--- src/rtl/std_pkg.sv ---
// Shared types for the std_* register library: clock description and
// masked read-modify-write opcodes.
package std_pkg;

  typedef struct packed {
    logic [31:0] freq_khz;
    logic [7:0]  duty_pct;
  } std_clock_info_t;

  typedef enum logic [1:0] {
    STD_MASK_OP_WRITE  = 2'd0,
    STD_MASK_OP_SET    = 2'd1,
    STD_MASK_OP_CLEAR  = 2'd2,
    STD_MASK_OP_TOGGLE = 2'd3
  } std_mask_op_t;

  function automatic int unsigned std_id_width(input int unsigned n);
    return (n > 1) ? $clog2(n) : 1;
  endfunction

endpackage

--- src/rtl/std_register_granular.sv ---
// Register of type T with an independent write enable per bit.
module std_register_granular
  import std_pkg::*;
#(
  parameter std_clock_info_t CLOCK_INFO   = '0,
  parameter type             T            = logic,
  parameter T                RESET_VECTOR = '0
) (
  input  logic                clk,
  input  logic                rst,
  input  logic [$bits(T)-1:0] enable,
  input  logic [$bits(T)-1:0] next,
  output T                    value
);

  localparam int unsigned W = $bits(T);

  logic [W-1:0] q;

  always_ff @(posedge clk) begin
    if (rst) begin
      q <= RESET_VECTOR;
    end else begin
      for (int unsigned k = 0; k < W; k++) begin
        if (enable[k]) q[k] <= next[k];
      end
    end
  end

  assign value = T'(q);

endmodule

--- src/rtl/std_round_robin_arbiter.sv ---
// Round-robin arbiter: one-hot grant searched circularly from a pointer that
// moves just past the winner whenever the grant is consumed.
module std_round_robin_arbiter
  import std_pkg::*;
#(
  parameter  int unsigned PORTS = 2,
  localparam int unsigned ID_W  = std_id_width(PORTS)
) (
  input  logic             clk,
  input  logic             rst,
  input  logic [PORTS-1:0] request,
  input  logic             advance,
  output logic [PORTS-1:0] grant,
  output logic [ID_W-1:0]  grant_id
);

  logic [ID_W-1:0] ptr;
  logic [ID_W-1:0] cand;
  logic            found;

  always_comb begin
    grant    = '0;
    grant_id = '0;
    found    = 1'b0;
    cand     = '0;
    for (int unsigned o = 0; o < PORTS; o++) begin
      cand = ID_W'((32'(ptr) + o) % PORTS);
      if (!found && request[cand]) begin
        grant[cand] = 1'b1;
        grant_id    = cand;
        found       = 1'b1;
      end
    end
  end

  always_ff @(posedge clk) begin
    if (rst) begin
      ptr <= '0;
    end else if (advance) begin
      if (32'(grant_id) == PORTS - 1) ptr <= '0;
      else                            ptr <= grant_id + 1'b1;
    end
  end

endmodule

--- src/rtl/std_register_granular_arbiter.sv ---
// Shared bit-granular register: PORTS requesters issue masked RMW operations,
// one is served per cycle and old/new values come back on one response channel.
module std_register_granular_arbiter
  import std_pkg::*;
#(
  parameter  std_clock_info_t CLOCK_INFO   = '0,
  parameter  type             T            = logic,
  parameter  T                RESET_VECTOR = '0,
  parameter  int unsigned     PORTS        = 2,
  localparam int unsigned     ID_W         = std_id_width(PORTS)
) (
  input  logic                           clk,
  input  logic                           rst,
  input  logic [PORTS-1:0]               req_valid,
  output logic [PORTS-1:0]               req_ready,
  input  logic [PORTS-1:0][1:0]          req_op,
  input  logic [PORTS-1:0][$bits(T)-1:0] req_mask,
  input  logic [PORTS-1:0][$bits(T)-1:0] req_data,
  output logic                           rsp_valid,
  input  logic                           rsp_ready,
  output logic [ID_W-1:0]                rsp_id,
  output logic [$bits(T)-1:0]            rsp_old,
  output logic [$bits(T)-1:0]            rsp_new,
  output logic [$bits(T)-1:0]            value
);

  localparam int unsigned W = $bits(T);

  logic [PORTS-1:0] grant;
  logic [ID_W-1:0]  grant_id;
  logic             can_issue;
  logic             fire;
  std_mask_op_t     op;
  logic [W-1:0]     op_mask;
  logic [W-1:0]     op_data;
  logic [W-1:0]     enable;
  logic [W-1:0]     next;
  logic [W-1:0]     updated;
  T                 stored;

  std_round_robin_arbiter #(
    .PORTS (PORTS)
  ) u_arb (
    .clk      (clk),
    .rst      (rst),
    .request  (req_valid),
    .advance  (fire),
    .grant    (grant),
    .grant_id (grant_id)
  );

  std_register_granular #(
    .CLOCK_INFO   (CLOCK_INFO),
    .T            (T),
    .RESET_VECTOR (RESET_VECTOR)
  ) u_storage (
    .clk    (clk),
    .rst    (rst),
    .enable (enable),
    .next   (next),
    .value  (stored)
  );

  assign value = W'(stored);

  // A free response slot is either empty or being drained this cycle.
  always_comb begin
    can_issue = !rsp_valid || rsp_ready;
    req_ready = grant & {PORTS{can_issue}};
    fire      = |(req_valid & req_ready);
  end

  always_comb begin
    op      = std_mask_op_t'(req_op[grant_id]);
    op_mask = req_mask[grant_id];
    op_data = req_data[grant_id];
    enable  = fire ? op_mask : '0;
    next    = value;
    case (op)
      STD_MASK_OP_WRITE:  next = op_data;
      STD_MASK_OP_SET:    next = '1;
      STD_MASK_OP_CLEAR:  next = '0;
      STD_MASK_OP_TOGGLE: next = ~value;
      default:            next = value;
    endcase
    updated = (value & ~enable) | (next & enable);
  end

  always_ff @(posedge clk) begin
    if (rst) begin
      rsp_valid <= 1'b0;
      rsp_id    <= '0;
      rsp_old   <= '0;
      rsp_new   <= '0;
    end else if (fire) begin
      rsp_valid <= 1'b1;
      rsp_id    <= grant_id;
      rsp_old   <= value;
      rsp_new   <= updated;
    end else if (rsp_ready) begin
      rsp_valid <= 1'b0;
    end
  end

endmodule

--- config.mk ---
export PLATFORM = asap7
export DESIGN_NAME = std_register_granular_arbiter
export DESIGN_NICKNAME = d
export VERILOG_FILES = /design/src/rtl/std_pkg.sv /design/src/rtl/std_register_granular.sv /design/src/rtl/std_round_robin_arbiter.sv /design/src/rtl/std_register_granular_arbiter.sv
export SDC_FILE = /design/constraint.sdc
export NUM_CORES = 1
export LEC_CHECK = 0
export BUFFER_PORTS_ARGS = -buffer_cell BUFx3_ASAP7_75t_R
export CAP_MARGIN = 0
export CORE_AREA = 2.5 2.5 6.6 6.8
export CORNER = BC
export CTS_BUF_LIST = BUFx8_ASAP7_75t_R
export CTS_CLUSTER_DIAMETER = 50
export CTS_CLUSTER_SIZE = 40
export DETAILED_ROUTE_END_ITERATION = 8
export DIE_AREA = 0 0 9.1 9.3
export PLACE_DENSITY = 0.61
export SLEW_MARGIN = 20
export SYNTH_ARGS = -nofsm -noshare
export SYNTH_HDL_FRONTEND = slang
export SYNTH_SLANG_ARGS = --single-unit
--- constraint.sdc ---
# times in ps, capacitances in fF
create_clock -name clk -period 130 [get_ports clk]
set_input_delay 26 -clock clk [delete_from_list [all_inputs] [get_ports clk]]
set_output_delay 26 -clock clk [all_outputs]
set_load 2 [all_outputs]
# Word level (Yosys, flattened, before mapping)
# Cells that the tools add are included.
dict set report totals {
  regBits 6
  word_cells 57
  output_inout_bits 7
  inputBits 13
}
dict set report op_classes {
  eq_ne 3
  magnitude_cmp 5
  n_bitwise 8
  add_sub_neg 2
  muxes 24
  reduce_logical 9
}
# op n
set ops {}
lappend ops {{$mux W1} 17}
lappend ops {{$mux W2} 4}
lappend ops {{$lt A1 B2 Y1 const B} 3}
lappend ops {{$and A2 B2 Y2} 2}
lappend ops {{$eq A2 B2 Y1 const B} 2}
lappend ops {{$pmux W1 S4} 1}
lappend ops {{$logic_and A1 B1 Y1} 3}
lappend ops {{$add A1 B1 Y1 const B} 2}
lappend ops {{$and A1 B1 Y1} 2}
lappend ops {{$demux W1 S1} 2}
lappend ops {{$eq A2 B1 Y1 const B} 1}
lappend ops {{$ge A1 B1 Y1 const B} 2}
lappend ops {{$logic_not A1 Y1} 2}
lappend ops {{$logic_not A2 Y1} 1}
lappend ops {{$not A1 Y1} 2}
lappend ops {{$or A2 B2 Y2} 1}
lappend ops {{$reduce_bool A2 Y1} 1}
lappend ops {{$reduce_or A2 Y1} 1}
lappend ops {{$logic_or A1 B1 Y1} 1}
lappend ops {{$or A1 B1 Y1} 1}

# Logic depth before layout (Yosys ltp)
# Gate-level depths: netlist of run 1.
dict set report depth {
  word_depth 14
  mapped_depth 6
  mapped_depth_nobuf 4
}

# By module
# From an unflattened synthesis of run 1, not the netlist that was laid out.
dict set report unflattened {
  cells_unflattened 50
  area_unflattened_um2 5.642
}
# mod area_each_um2 seq_area_each_um2 cells_each n_inst
set modules_own_cells {}
lappend modules_own_cells {std_register_granular_arbiter 3.878 1.166 36 1}
lappend modules_own_cells {std_round_robin_arbiter 1.137 0.292 9 1}
lappend modules_own_cells {std_register_granular 0.627 0.292 5 1}

# Least setup slack after synthesis of run 1
# OpenSTA, ideal clock, no wires.
dict set report synth_path {
  path_kind {register to register}
  start {register rsp_valid}
  end {register rsp_id}
  setup_ps 15.1
  n_path_buf 1
  t_required_ps 114.9
  path_stages_with_launch 6
  synth_period_minus_slack_ps 142.0
  arrival_time_ps 127.0
  slack_ps -12.0
  path_cell_list {DFFHQNx1 OR2x6 OA211x2 BUFx3 NOR2x1 OA21x2}
}
dict set report synth_between {
  elab_chain_len 5
}
# element line_no
set synth_rtl {}
lappend synth_rtl {{start, declared} std_register_granular_arbiter.sv:19} ;# output logic rsp_valid,
lappend synth_rtl {{start signal, assigned} std_register_granular_arbiter.sv:91} ;# rsp_valid <= 1'b0;
lappend synth_rtl {{start signal, assigned} std_register_granular_arbiter.sv:96} ;# rsp_valid <= 1'b1;
lappend synth_rtl {{start signal, assigned} std_register_granular_arbiter.sv:101} ;# rsp_valid <= 1'b0;
lappend synth_rtl {{$logic_not A1 Y1} std_register_granular_arbiter.sv:68} ;# can_issue = !rsp_valid || rsp_ready;
lappend synth_rtl {{$logic_or A1 B1 Y1} std_register_granular_arbiter.sv:68}
lappend synth_rtl {{$and A2 B2 Y2} std_register_granular_arbiter.sv:69} ;# req_ready = grant & {PORTS{can_issue}};
lappend synth_rtl {{named net req_ready[0]} std_register_granular_arbiter.sv:15} ;# output logic [PORTS-1:0] req_ready,
lappend synth_rtl {{$and A2 B2 Y2} std_register_granular_arbiter.sv:70} ;# fire = |(req_valid & req_ready);
lappend synth_rtl {{$reduce_or A2 Y1} std_register_granular_arbiter.sv:70}
lappend synth_rtl {{end signal, assigned} std_register_granular_arbiter.sv:97} ;# rsp_id <= grant_id;
lappend synth_rtl {{end, declared} std_register_granular_arbiter.sv:21} ;# output logic [ID_W-1:0] rsp_id,
# The timed path passes the listed nets, and every way through them passes these cells.
# A chain may end at the register's enable or synchronous reset.

# Worst setup path in the final report of run 1
dict set report layout_path {
  start {register u_arb.ptr}
  end {output req_ready[0]}
}
dict set report layout_between {
  elab_chain_len 8
  word_cells_on_any_way 22
  cone_classes {1 x add/sub; 4 x order compare; 11 x mux; 2 x bitwise; 4 x reduce/logical}
}
# element line_no
set layout_rtl {}
lappend layout_rtl {{start, declared} std_round_robin_arbiter.sv:17} ;# logic [ID_W-1:0] ptr;
lappend layout_rtl {{start signal, assigned} std_round_robin_arbiter.sv:41} ;# else ptr <= grant_id + 1'b1;
lappend layout_rtl {{$add A1 B1 Y1 (tied with other cells)} std_round_robin_arbiter.sv:27} ;# cand = ID_W'((32'(ptr) + o) % PORTS);
lappend layout_rtl {{$lt A1 B2 Y1 (implied by the code) (tied with other cells)} std_round_robin_arbiter.sv:29} ;# grant[cand] = 1'b1;
lappend layout_rtl {{$logic_and A1 B1 Y1 (implied by the code) / $mux W1 (equally long branches)} std_round_robin_arbiter.sv:29}
lappend layout_rtl {{$mux W1 (implied by the code) / $demux W1 S1 (equally long branches)} std_round_robin_arbiter.sv:29}
lappend layout_rtl {{$demux W1 S1 / $mux W2 (equally long branches)} {std_round_robin_arbiter.sv:29, std_round_robin_arbiter.sv:28}}
lappend layout_rtl {{$or A2 B2 Y2 (no source line)} n/a}
lappend layout_rtl {{$mux W2 *} std_round_robin_arbiter.sv:28} ;# if (!found && request[cand]) begin
lappend layout_rtl {{$and A2 B2 Y2 *} std_register_granular_arbiter.sv:69}
lappend layout_rtl {{end, declared} std_register_granular_arbiter.sv:15}
# Every way passes the cells marked *; elsewhere a longest branch is shown, timed or not. The select of a mux whose other input is x is not followed.

==> load_flow_metrics.sql, run 1 <==
INSERT INTO impl_metrics (metric_group, metric, value, unit) VALUES
('run_status', 'outcome', 'finished, violations left', ''),
('run_status', 'violations', 'setup timing', ''),
('timing', 'final.setup.worst_slack', '-31.24', 'ps'),
('timing', 'number_of_hold_violations_in_the_final_report', '0', ''),
('final_layout', 'layout.core_utilization', '0.5947', ''),
('final_layout', 'area_delta_synth_final', '67.68', '%'),
('drt', 'drt-wirelength-per-cell', '1.327', 'um'),
('timing', 'timing.slew.headroom', '0.9069', ''),
('timing', 'grt_setup_unrepaired', 'true', ''),
('clocking', 'tritoncts', 'built', ''),
('global_route', 'pin_count_of_the_biggest_net_entering_global_routing', '8', ''),
('timing', 'fmaxAchievable', '6202', 'MHz'),
('power_and_ir_drop', 'power.density', '31840', 'mW/mm2'),
('drt', 'drtAntennaViolNets', '0', ''),
('synth', 'yosys_register_bits', '6', ''),
('setup_path', 'timing.critical_path.cells', 'BUFx3 > OA211x2 > BUFx3', ''),
('final_layout', 'multi_input_logic_area', '3.383', 'um2'),
('timing', 'final.setup.tns', '-96.93', 'ps'),
('drt', 'detail_route.iter0.violations', '23', ''),
('synth', 'mappedNetlistNets', '62', ''),
('clocking', 'htreeDepth', '1', ''),
('setup_path', 'timing.critical_path.from', 'u_arb.ptr', ''),
('clocking', 'clk_slew_on_worst_s_h_paths', '8', 'ps'),
('clocking', 'clk-insertion-delay-late', '31', 'ps'),
('timing', 'final_critical_delay_including_setup_and_external_delays', '161.2', 'ps'),
('clocking', 'postCtsHoldBufs', '0', ''),
('timing', 'finalSetupViolations', '7', ''),
('final_layout', 'antenna_cells_inserted', '0', ''),
('place', 'io_buffers', '19', ''),
('timing', 'pins_over_their_slew_limit', '0', ''),
('global_route', 'gr-usage-all-layers', '0.02229', ''),
('synth', 'syn_area', '5.817', 'um2'),
('synth', 'postSynthCellCount', '49', ''),
('final_layout', 'regArea', '1.764', 'um2'),
('synth', 'synth_top_cells_by_area', 'DFFHQNx1 (30%), INVx1 (8.3%), AO21x1 (6.0%)', ''),
('final_layout', 'nNetsFinal', '94', ''),
('global_route', 'global_route.overflow_total', '0', ''),
('timing', 'clock_skew', '0.9262', 'ps'),
('setup_path', 'required', '104', 'ps'),
('clocking', 'cts.root.buffer_cell', 'BUFx8', ''),
('setup_path', 'worst-endpoint-arrival', '135', 'ps'),
('place', 'place_worst_setup_slack', '-5.199', 'ps'),
('timing', 'worst_slew_pin_slew', '29.79', 'ps'),
('setup_path', 'critical-path-top-delay-family', 'flip-flops', ''),
('setup_path', 'cp_max_fo', '4', ''),
('min_path', 'hold_start', 'rst', ''),
('synth', 'postSynthAreaPerCell', '0.1187', 'um2'),
('die', 'top_level_ports', '20', ''),
('place', 'dp.final_hpwl', '133.3', 'um'),
('final_layout', 'num-fill-cells', '103', ''),
('drt', 'finalWirelength', '146', 'um'),
('synth', 'ys_warn_count', '1', ''),
('synth', 'yosys_top_cell_by_area', 'DFFHQNx1', ''),
('drt', 'num_vias', '506', ''),
('power_and_ir_drop', 'power.leakage', '6.221', 'nW'),
('drt', 'drt-pass1-iter-count', '3', ''),
('setup_path', 'critPathBufInv', '2', ''),
('timing', 'fin_crit_sh', '1.240', ''),
('min_path', 'hold_path_class', 'input port to flip-flop', ''),
('global_route', 'vias_in_the_first_global_route', '466', ''),
('die', 'initial_util', '0.3547', ''),
('die', 'horizontal_die_dimension', '9.100', 'um'),
('synth', 'netlist.area_leader.share', '0.3008', ''),
('global_route', 'first_pass_grt_wire_length', '225', 'um'),
('clocking', 'numCtsBuffers', '3', ''),
('setup_path', 'timing.critical_path.to_type', 'output pin', ''),
('run', 'max_cap_viol_count', '0', ''),
('synth', 'asyncSetResetFlopFracSynth', '0', ''),
('clocking', 'clock_path_buffers', '2', ''),
('drt', 'drc', '0', ''),
('setup_path', 'critPathLaunchType', 'flip-flop', '');
-- layout make-up --
cell class,instances,area share
multi-input cells,30,0.3468
repair buffers,29,0.2720
flip-flops and latches,6,0.1809
well taps,30,0.08969
clock buffers,3,0.05381
inverters,11,0.05232
clock inverters,1,0.004484
-- layer usage --
layer  wire (um)  track usage  up-vias
M7             0            0        -
M6             0            0        0
M5            15      0.02390        0
M4            25      0.01588        9
M3            49      0.02860       32
M2            56      0.04514      237
M1             -            -      228
-- flip-flops by register name (all words and copies together) (netlist names) --
| name | flops |
|---|---|
| rsp_id | 1 |
| rsp_new | 1 |
| rsp_old | 1 |
| rsp_valid | 1 |
| u_arb.ptr | 1 |
| u_storage.value | 1 |
-- cells in the final DEF, fill, tap and decap left out, types with 2 or more instances in the layout --
| master | synthesis | layout |
|---|---|---|
| INVx2 | 0 | 2 |
| NOR2x1 | 4 | 4 |
| INVx1 | 11 | 10 |
| BUFx8 | 0 | 3 |
| BUFx3 | 1 | 27 |
| OA21x2 | 2 | 2 |
| AND3x1 | 2 | 2 |
| NAND2x1 | 2 | 2 |
| AO21x1 | 4 | 4 |
| DFFHQNx1 | 6 | 5 |
| OR2x2 | 2 | 2 |
| OA211x2 | 3 | 3 |
| BUFx6f | 0 | 2 |
-- what timing repair did --
item,4_1_cts,5_1_grt
setup buffers,2,1
setup endpoints to repair,5,8
pin swaps,2,2
gates resized for setup,3,1
-- cells in the mapped netlist (2+ instances only) --
| cell type | count |
|---|---|
| AO21x1 | 4 |
| OR2x2 | 2 |
| AND3x1 | 2 |
| DFFHQNx1 | 6 |
| OA211x2 | 3 |
| INVx1 | 11 |
| NOR2x1 | 4 |
| OA21x2 | 2 |
| NAND2x1 | 2 |
-- cell families (layout without fill, tap and decap cells) --
kind of cell           Yosys count  in the layout  synth area share
AND/OR/NAND/NOR                 14             14            0.2481
AO/OA/AOI/OAI                   16             16            0.3333
flip-flops                       6              6            0.3008
buffers and inverters           13             44            0.1178
-- worst paths after layout --
path                     end  cells past startpoint  slack [ps]
max             req_ready[0]                      3         -31
min                rsp_valid                      3          14
max reg2reg          rsp_new                      5         -19
min reg2reg  u_storage.value                      2          52
-- power by group --
part	switching [mW]	internal, mW	total, mW	leakage [nW]
logic	0.0367	0.0523	0.0891	4.74
clock network	0.0319	0.106	0.137	0.473
registers	0.00448	0.0796	0.0841	1.00
-- worst min-delay path, stage by stage --
cell and delay, ps:
BUFx3 10, BUFx3 13, AOI21x1 6
-- through the flow --
step	std cells	area (um2)
after floorplan	49	5.890
after global placement	103	8.777
after detailed placement	103	8.777
after CTS	109	9.608
after global routing	110	9.754
final	110	9.754
Power figures use the tool's default switching activity.
==> run 2, diff against run 1 <==
--- a/config.mk
+++ b/config.mk
@@ -14,6 +14,7 @@
 export CTS_CLUSTER_SIZE = 40
 export DETAILED_ROUTE_END_ITERATION = 8
 export DIE_AREA = 0 0 9.1 9.3
+export GPL_TIMING_DRIVEN = 0
 export PLACE_DENSITY = 0.61
 export SLEW_MARGIN = 20
 export SYNTH_ARGS = -nofsm -noshare
==> run 2 against run 1 <==
Against the previous run: the run still ends with setup timing unresolved; die area unchanged; highest routed layer unchanged; power increased by 0.73%; final area increased by 1.0%; hold slack got worse by 11 ps; combinational power increased by 2%.
==> load_flow_metrics.sql, run 2 (synthesized netlist as in run 1, its figures left out) <==
INSERT INTO impl_metrics (metric_group, metric, value, unit) VALUES
('drt', 'drc', '0', ''),
('final_layout', 'nNetsFinal', '93', ''),
('power_and_ir_drop', 'pwr-share-seq', '0.273', ''),
('die', 'die-area', '84.63', 'um2'),
('global_route', 'global_route.overflow_total', '0', ''),
('setup_path', 'critical-path-top-delay-family', 'flip-flops', ''),
('power_and_ir_drop', 'net_switching_power', '73.37', 'uW'),
('drt', 'via_per_inst', '4.743', ''),
('place', 'placed_cells_incl_taps', '97', ''),
('timing', 'finalSetupViolations', '8', ''),
('timing', 'grt_setup_unrepaired', 'true', ''),
('setup_path', 'timing.critical_path.to_type', 'output pin', ''),
('power_and_ir_drop', 'power.share.switching', '0.2345', ''),
('power_and_ir_drop', 'combinationalPowerShare', '0.289', ''),
('setup_path', 'critical_path_depth', '4', ''),
('timing', 'fmaxAchievable', '6081', 'MHz'),
('global_route', 'first_pass_grt_wire_length', '228', 'um'),
('final_layout', 'num-fill-cells', '104', ''),
('global_route', 'vias_in_the_first_global_route', '507', ''),
('setup_path', 'timing.critical_path.from', 'rsp_valid', ''),
('setup_path', 'crit-reg2reg-launch', 'rsp_valid', ''),
('final_layout', 'area_delta_synth_final', '69.44', '%'),
('place', 'place_worst_setup_slack', '-16.63', 'ps'),
('clocking', 'clk-insertion-delay-late', '31', 'ps'),
('power_and_ir_drop', 'power.leakage', '6.494', 'nW'),
('setup_path', 'cp_max_fo', '2', ''),
('setup_path', 'worst-r2r-cell-count', '6', ''),
('drt', 'finalWirelength', '155', 'um'),
('place', 'io_buffers', '18', ''),
('final_layout', 'finish.instance_area', '9.856', 'um2'),
('clocking', 'tritoncts', 'built', ''),
('final_layout', 'final_common_cell', 'BUFx3', ''),
('global_route', 'pin_count_of_the_biggest_net_entering_global_routing', '8', ''),
('run_status', 'outcome', 'finished, violations left', ''),
('die', 'top_level_ports', '20', ''),
('setup_path', 'worst-endpoint-arrival', '138', 'ps'),
('timing', 'final.setup.worst_slack', '-34.45', 'ps'),
('place', 'placed_area', '8.340', 'um2'),
('drt', 'detail_route.iter0.violations', '15', ''),
('setup_path', 'critPathLaunchType', 'flip-flop', ''),
('clocking', 'htreeDepth', '1', ''),
('min_path', 'hold_path_class', 'input port to flip-flop', ''),
('final_layout', 'post_route_cells_drive_above_1_share', '0.5696', ''),
('die', 'standard_cell_rows', '15', ''),
('clocking', 'numCtsBuffers', '3', ''),
('die', 'core-area', '16.40', 'um2'),
('timing', 'worst_slew_pin_slew', '29.48', 'ps'),
('drt', 'drt-wirelength-per-cell', '1.422', 'um'),
('timing', 'clock_skew', '0.9048', 'ps'),
('timing', 'timing.slew.headroom', '0.9079', ''),
('die', 'horizontal_die_dimension', '9.100', 'um'),
('die', 'floorplan.die.height', '9.300', 'um'),
('power_and_ir_drop', 'clock_power_share', '0.438', ''),
('place', 'routabilityCongestion', '0.4358', ''),
('setup_path', 'timing.critical_path.cells', 'OR2x6 > BUFx6f > AND3x1 > BUFx3', ''),
('drt', 'route.layer.m2.wl', '59', 'um'),
('clocking', 'clock_path_buffers', '2', ''),
('drt', 'routed-wl-m4', '25', 'um'),
('setup_path', 'criticalPathCategory', 'flip-flop to output pin', ''),
('final_layout', 'final_cell_mix', 'BUFx3 (22), INVx1 (11), BUFx6f (5), DFFHQNx1 (5)', ''),
('setup_path', 'critPathBufInv', '2', ''),
('clocking', 'cts.root.buffer_cell', 'BUFx8', ''),
('setup_path', 'crit_slowest_cell', 'DFFHQNx1', ''),
('setup_path', 'reg2reg_to', 'rsp_new', ''),
('drt', 'num_vias', '517', ''),
('drt', 'drt-pass1-iter-count', '2', ''),
('final_layout', 'stdcell_count', '109', ''),
('setup_path', 'required', '104', 'ps'),
('power_and_ir_drop', 'power.density', '31740', 'mW/mm2'),
('power_and_ir_drop', 'peak_ir_drop_on_the_vdd_network', '11.67', 'mV'),
('global_route', 'gr-usage-all-layers', '0.02155', ''),
('power_and_ir_drop', 'intPower', '239.4', 'uW'),
('setup_path', 'worstSetupEndpoint', 'req_ready[1]', ''),
('drt', 'm3_length', '56', 'um'),
('drt', 'drtAntennaViolNets', '0', ''),
('clocking', 'clock_sinks', '6', ''),
('timing', 'pins_over_their_slew_limit', '0', ''),
('place', 'dp.final_hpwl', '123.4', 'um'),
('setup_path', 'cp_slowest_stage_delay', '41', 'ps'),
('timing', 'final_critical_delay_including_setup_and_external_delays', '164.5', 'ps'),
('run_status', 'violations', 'setup timing', ''),
('run', 'max_cap_viol_count', '0', ''),
('die', 'initial_util', '0.3547', ''),
('final_layout', 'antenna_cells_inserted', '0', ''),
('clocking', 'clk_slew_on_worst_s_h_paths', '8', 'ps'),
('timing', 'final.setup.tns', '-149.4', 'ps'),
('timing', 'fin_crit_sh', '1.265', ''),
('setup_path', 'slack_of_the_worst_reg_to_reg_path', '-31', 'ps'),
('timing', 'number_of_hold_violations_in_the_final_report', '0', '');
run 2: area by class of cell:
class / count / area (um2) / share of cell area
clock buffer: 3 / 0.5249 / 0.05325
inverter: 11 / 0.4957 / 0.05030
tap: 30 / 0.8748 / 0.08876
timing repair buffer: 27 / 2.654 / 0.2692
buffer: 1 / 0.1166 / 0.01183
multi-input combinational: 30 / 3.383 / 0.3432
sequential: 6 / 1.764 / 0.1790
clock inverter: 1 / 0.04374 / 0.004438
run 2: power by group through the flow:
| stage | sequential [mW] | combinational, mW | clock, mW |
|---|---|---|---|
| 4_1_cts | 0.0855 | 0.0844 | 0.138 |
| 3_5_place_dp | 0.0874 | 0.0748 | 0 |
| 3_3_place_gp | 0.0875 | 0.0746 | 0 |
| 2_1_floorplan | 0.0867 | 0.0472 | 0 |
| 5_1_grt | 0.0859 | 0.0942 | 0.141 |
| 6_report | 0.0854 | 0.0905 | 0.137 |
run 2: metrics by stage:
| stage | power [mW] | hold WS [ps] | utilization |
|---|---|---|---|
| detailed placement | 0.1622 | 35.39 | 0.5084 |
| floorplan | 0.1339 | 20.73 | - |
| finish | 0.3128 | 2.475 | 0.6009 |
| global route | 0.3207 | 2.594 | 0.6009 |
| CTS | 0.3074 | 2.326 | 0.5778 |
| global placement | 0.1620 | 35.79 | 0.5084 |
run 2: repair_timing:
action                                  4_1_cts  5_1_grt
pin swaps                                     6        1
endpoints found under the setup margin        6        7
hold buffers                                  0        0
resized for setup                             3        2
setup buffers                                 6        3
cloned                                        0        0
run 2: worst min-delay path by stage:
stage                      endpoint  cells after the start  startpoint  slack [ps]
after floorplan           rsp_valid                      1         rst          21
final                     rsp_valid                      2         rst           2
after CTS                 rsp_valid                      2         rst           2
after detailed placement  rsp_valid                      2         rst          35
after global placement    rsp_valid                      2         rst          36
after global routing      rsp_valid                      2         rst           3
run 2: per-layer routing:
metal	part of all wire	track usage	vias up
M7	0	0	-
M2	0.38	0.04309	251
M5	0.084	0.01721	0
M1	-	-	226
M4	0.16	0.01241	11
M3	0.36	0.03468	29
M6	0	0	0
==> run 3, diff against run 2 <==
--- a/config.mk
+++ b/config.mk
@@ -15,6 +15,7 @@
 export DETAILED_ROUTE_END_ITERATION = 8
 export DIE_AREA = 0 0 9.1 9.3
 export GPL_TIMING_DRIVEN = 0
+export MAX_ROUTING_LAYER = M5
 export PLACE_DENSITY = 0.61
 export SLEW_MARGIN = 20
 export SYNTH_ARGS = -nofsm -noshare
==> run 3 against run 2 <==
Against the previous run: the run still ends with setup timing unresolved; setup slack improved by 0.23 ps; largest power group unchanged; largest cell class unchanged; die area did not move; combinational power about the same; power hardly changed.
==> load_flow_metrics.sql, run 3 (synthesized netlist as in run 1, its figures left out) <==
INSERT INTO impl_metrics (metric_group, metric, value, unit) VALUES
('timing', 'fmaxAchievable', '6089', 'MHz'),
('die', 'core-area', '16.40', 'um2'),
('setup_path', 'reg2reg_to', 'rsp_new', ''),
('setup_path', 'worst-endpoint-arrival', '138', 'ps'),
('global_route', 'gr-usage-all-layers', '0.02801', ''),
('setup_path', 'critical-path-top-delay-family', 'flip-flops', ''),
('final_layout', 'final_common_cell', 'BUFx3', ''),
('power_and_ir_drop', 'power.leakage', '6.494', 'nW'),
('clocking', 'clk-insertion-delay-late', '31', 'ps'),
('place', 'dp.final_hpwl', '123.4', 'um'),
('setup_path', 'timing.critical_path.cells', 'OR2x6 > BUFx6f > AND3x1 > BUFx3', ''),
('timing', 'timing.slew.headroom', '0.9079', ''),
('power_and_ir_drop', 'peak_ir_drop_on_the_vdd_network', '11.68', 'mV'),
('final_layout', 'antenna_cells_inserted', '0', ''),
('timing', 'grt_setup_unrepaired', 'true', ''),
('setup_path', 'critPathBufInv', '2', ''),
('clocking', 'tritoncts', 'built', ''),
('setup_path', 'crit-reg2reg-launch', 'rsp_valid', ''),
('setup_path', 'worst-r2r-cell-count', '6', ''),
('die', 'horizontal_die_dimension', '9.100', 'um'),
('clocking', 'clock_sinks', '6', ''),
('timing', 'number_of_hold_violations_in_the_final_report', '0', ''),
('clocking', 'cts.root.buffer_cell', 'BUFx8', ''),
('final_layout', 'regArea', '1.764', 'um2'),
('run_status', 'outcome', 'finished, violations left', ''),
('die', 'die-area', '84.63', 'um2'),
('timing', 'worst_slew_pin_slew', '29.47', 'ps'),
('run', 'max_cap_viol_count', '0', ''),
('drt', 'drtAntennaViolNets', '0', ''),
('die', 'initial_util', '0.3547', ''),
('timing', 'finalSetupViolations', '8', ''),
('timing', 'clock_skew', '0.9398', 'ps'),
('final_layout', 'stdcell_count', '109', ''),
('timing', 'pins_over_their_slew_limit', '0', ''),
('min_path', 'hold_path_class', 'input port to flip-flop', ''),
('place', 'placed_cells_incl_taps', '97', ''),
('drt', 'drt-wirelength-per-cell', '1.413', 'um'),
('global_route', 'first_pass_grt_wire_length', '226', 'um'),
('final_layout', 'multi_input_logic_area', '3.383', 'um2'),
('drt', 'detail_route.iter0.violations', '15', ''),
('setup_path', 'timing.critical_path.to_type', 'output pin', ''),
('clocking', 'numCtsBuffers', '3', ''),
('drt', 'via_per_inst', '4.771', ''),
('setup_path', 'critPathLaunchType', 'flip-flop', ''),
('clocking', 'htreeDepth', '1', ''),
('setup_path', 'crit_slowest_cell', 'DFFHQNx1', ''),
('drt', 'drc', '0', ''),
('drt', 'drt-pass1-iter-count', '2', ''),
('timing', 'final_critical_delay_including_setup_and_external_delays', '164.2', 'ps'),
('global_route', 'vias_in_the_first_global_route', '512', ''),
('die', 'floorplan.die.height', '9.300', 'um'),
('timing', 'final.setup.worst_slack', '-34.22', 'ps'),
('timing', 'fin_crit_sh', '1.263', ''),
('place', 'routabilityCongestion', '0.4684', ''),
('place', 'io_buffers', '18', ''),
('run_status', 'violations', 'setup timing', ''),
('drt', 'finalWirelength', '154', 'um'),
('setup_path', 'required', '104', 'ps'),
('final_layout', 'area_delta_synth_final', '69.44', '%'),
('timing', 'final.setup.tns', '-148.0', 'ps'),
('final_layout', 'num-fill-cells', '104', ''),
('die', 'top_level_ports', '20', ''),
('global_route', 'global_route.overflow_total', '0', ''),
('final_layout', 'nNetsFinal', '93', ''),
('setup_path', 'timing.critical_path.from', 'rsp_valid', ''),
('final_layout', 'final_cell_mix', 'BUFx3 (22), INVx1 (11), BUFx6f (5), DFFHQNx1 (5)', ''),
('drt', 'num_vias', '520', ''),
('setup_path', 'criticalPathCategory', 'flip-flop to output pin', ''),
('power_and_ir_drop', 'power.density', '31750', 'mW/mm2'),
('setup_path', 'critical_path_depth', '4', ''),
('setup_path', 'cp_slowest_stage_delay', '41', 'ps'),
('setup_path', 'slack_of_the_worst_reg_to_reg_path', '-31', 'ps'),
('final_layout', 'layout.core_utilization', '0.6009', ''),
('clocking', 'clock_path_buffers', '2', ''),
('global_route', 'pin_count_of_the_biggest_net_entering_global_routing', '8', ''),
('min_path', 'hold_start', 'rst', ''),
('power_and_ir_drop', 'report.power.total', '312.9', 'uW'),
('setup_path', 'worstSetupEndpoint', 'req_ready[1]', ''),
('die', 'standard_cell_rows', '15', ''),
('setup_path', 'cp_max_fo', '2', ''),
('final_layout', 'post_route_cells_drive_above_1_share', '0.5696', ''),
('clocking', 'clk_slew_on_worst_s_h_paths', '8', 'ps');
[run 3: metal layers]
metal / wire length [um] / part of all wire / global-route usage / up-vias
M7: 0 / 0 / - / -
M6: 0 / 0 / - / 0
M5: 14 / 0.091 / 0.01816 / 0
M4: 30 / 0.19 / 0.01588 / 11
M3: 56 / 0.36 / 0.03396 / 29
M2: 54 / 0.35 / 0.04010 / 254
M1: - / - / - / 226
[run 3: final cells by class]
type	count	share of cell area
sequential	6	0.1790
buffer	1	0.01183
inverter	11	0.05030
clock buffer	3	0.05325
tap	30	0.08876
multi-input combinational	30	0.3432
clock inverter	1	0.004438
timing repair buffer	27	0.2692
[run 3: repair_timing]
action / 4_1_cts / 5_1_grt
gates cloned: 0 / 0
endpoints found under the setup margin: 6 / 7
pin swaps: 6 / 1
hold buffers: 0 / 0
setup buffers: 6 / 3
resized for setup: 3 / 2
[run 3: worst min-delay path by stage]
stage | cells after the start | to | slack, ps
6_report | 2 | rsp_valid | 3
5_1_grt | 2 | rsp_valid | 3
4_1_cts | 2 | rsp_valid | 2
3_5_place_dp | 2 | rsp_valid | 35
3_3_place_gp | 2 | rsp_valid | 36
2_1_floorplan | 1 | rsp_valid | 21
[run 3: stage by stage]
stage	area (um2)	hold slack (ps)	setup slack [ps]
floorplan	5.890	20.73	-11.03
global placement	8.340	35.80	-16.22
detailed placement	8.340	35.40	-16.67
CTS	9.477	2.320	-34.69
global route	9.856	2.594	-36.57
finish	9.856	2.589	-34.22
[run 3: power by group]
group	total, mW	switching (mW)	internal, mW
clock	0.137	0.0315	0.106
sequential	0.0854	0.00584	0.0796
combinational	0.0905	0.0361	0.0543
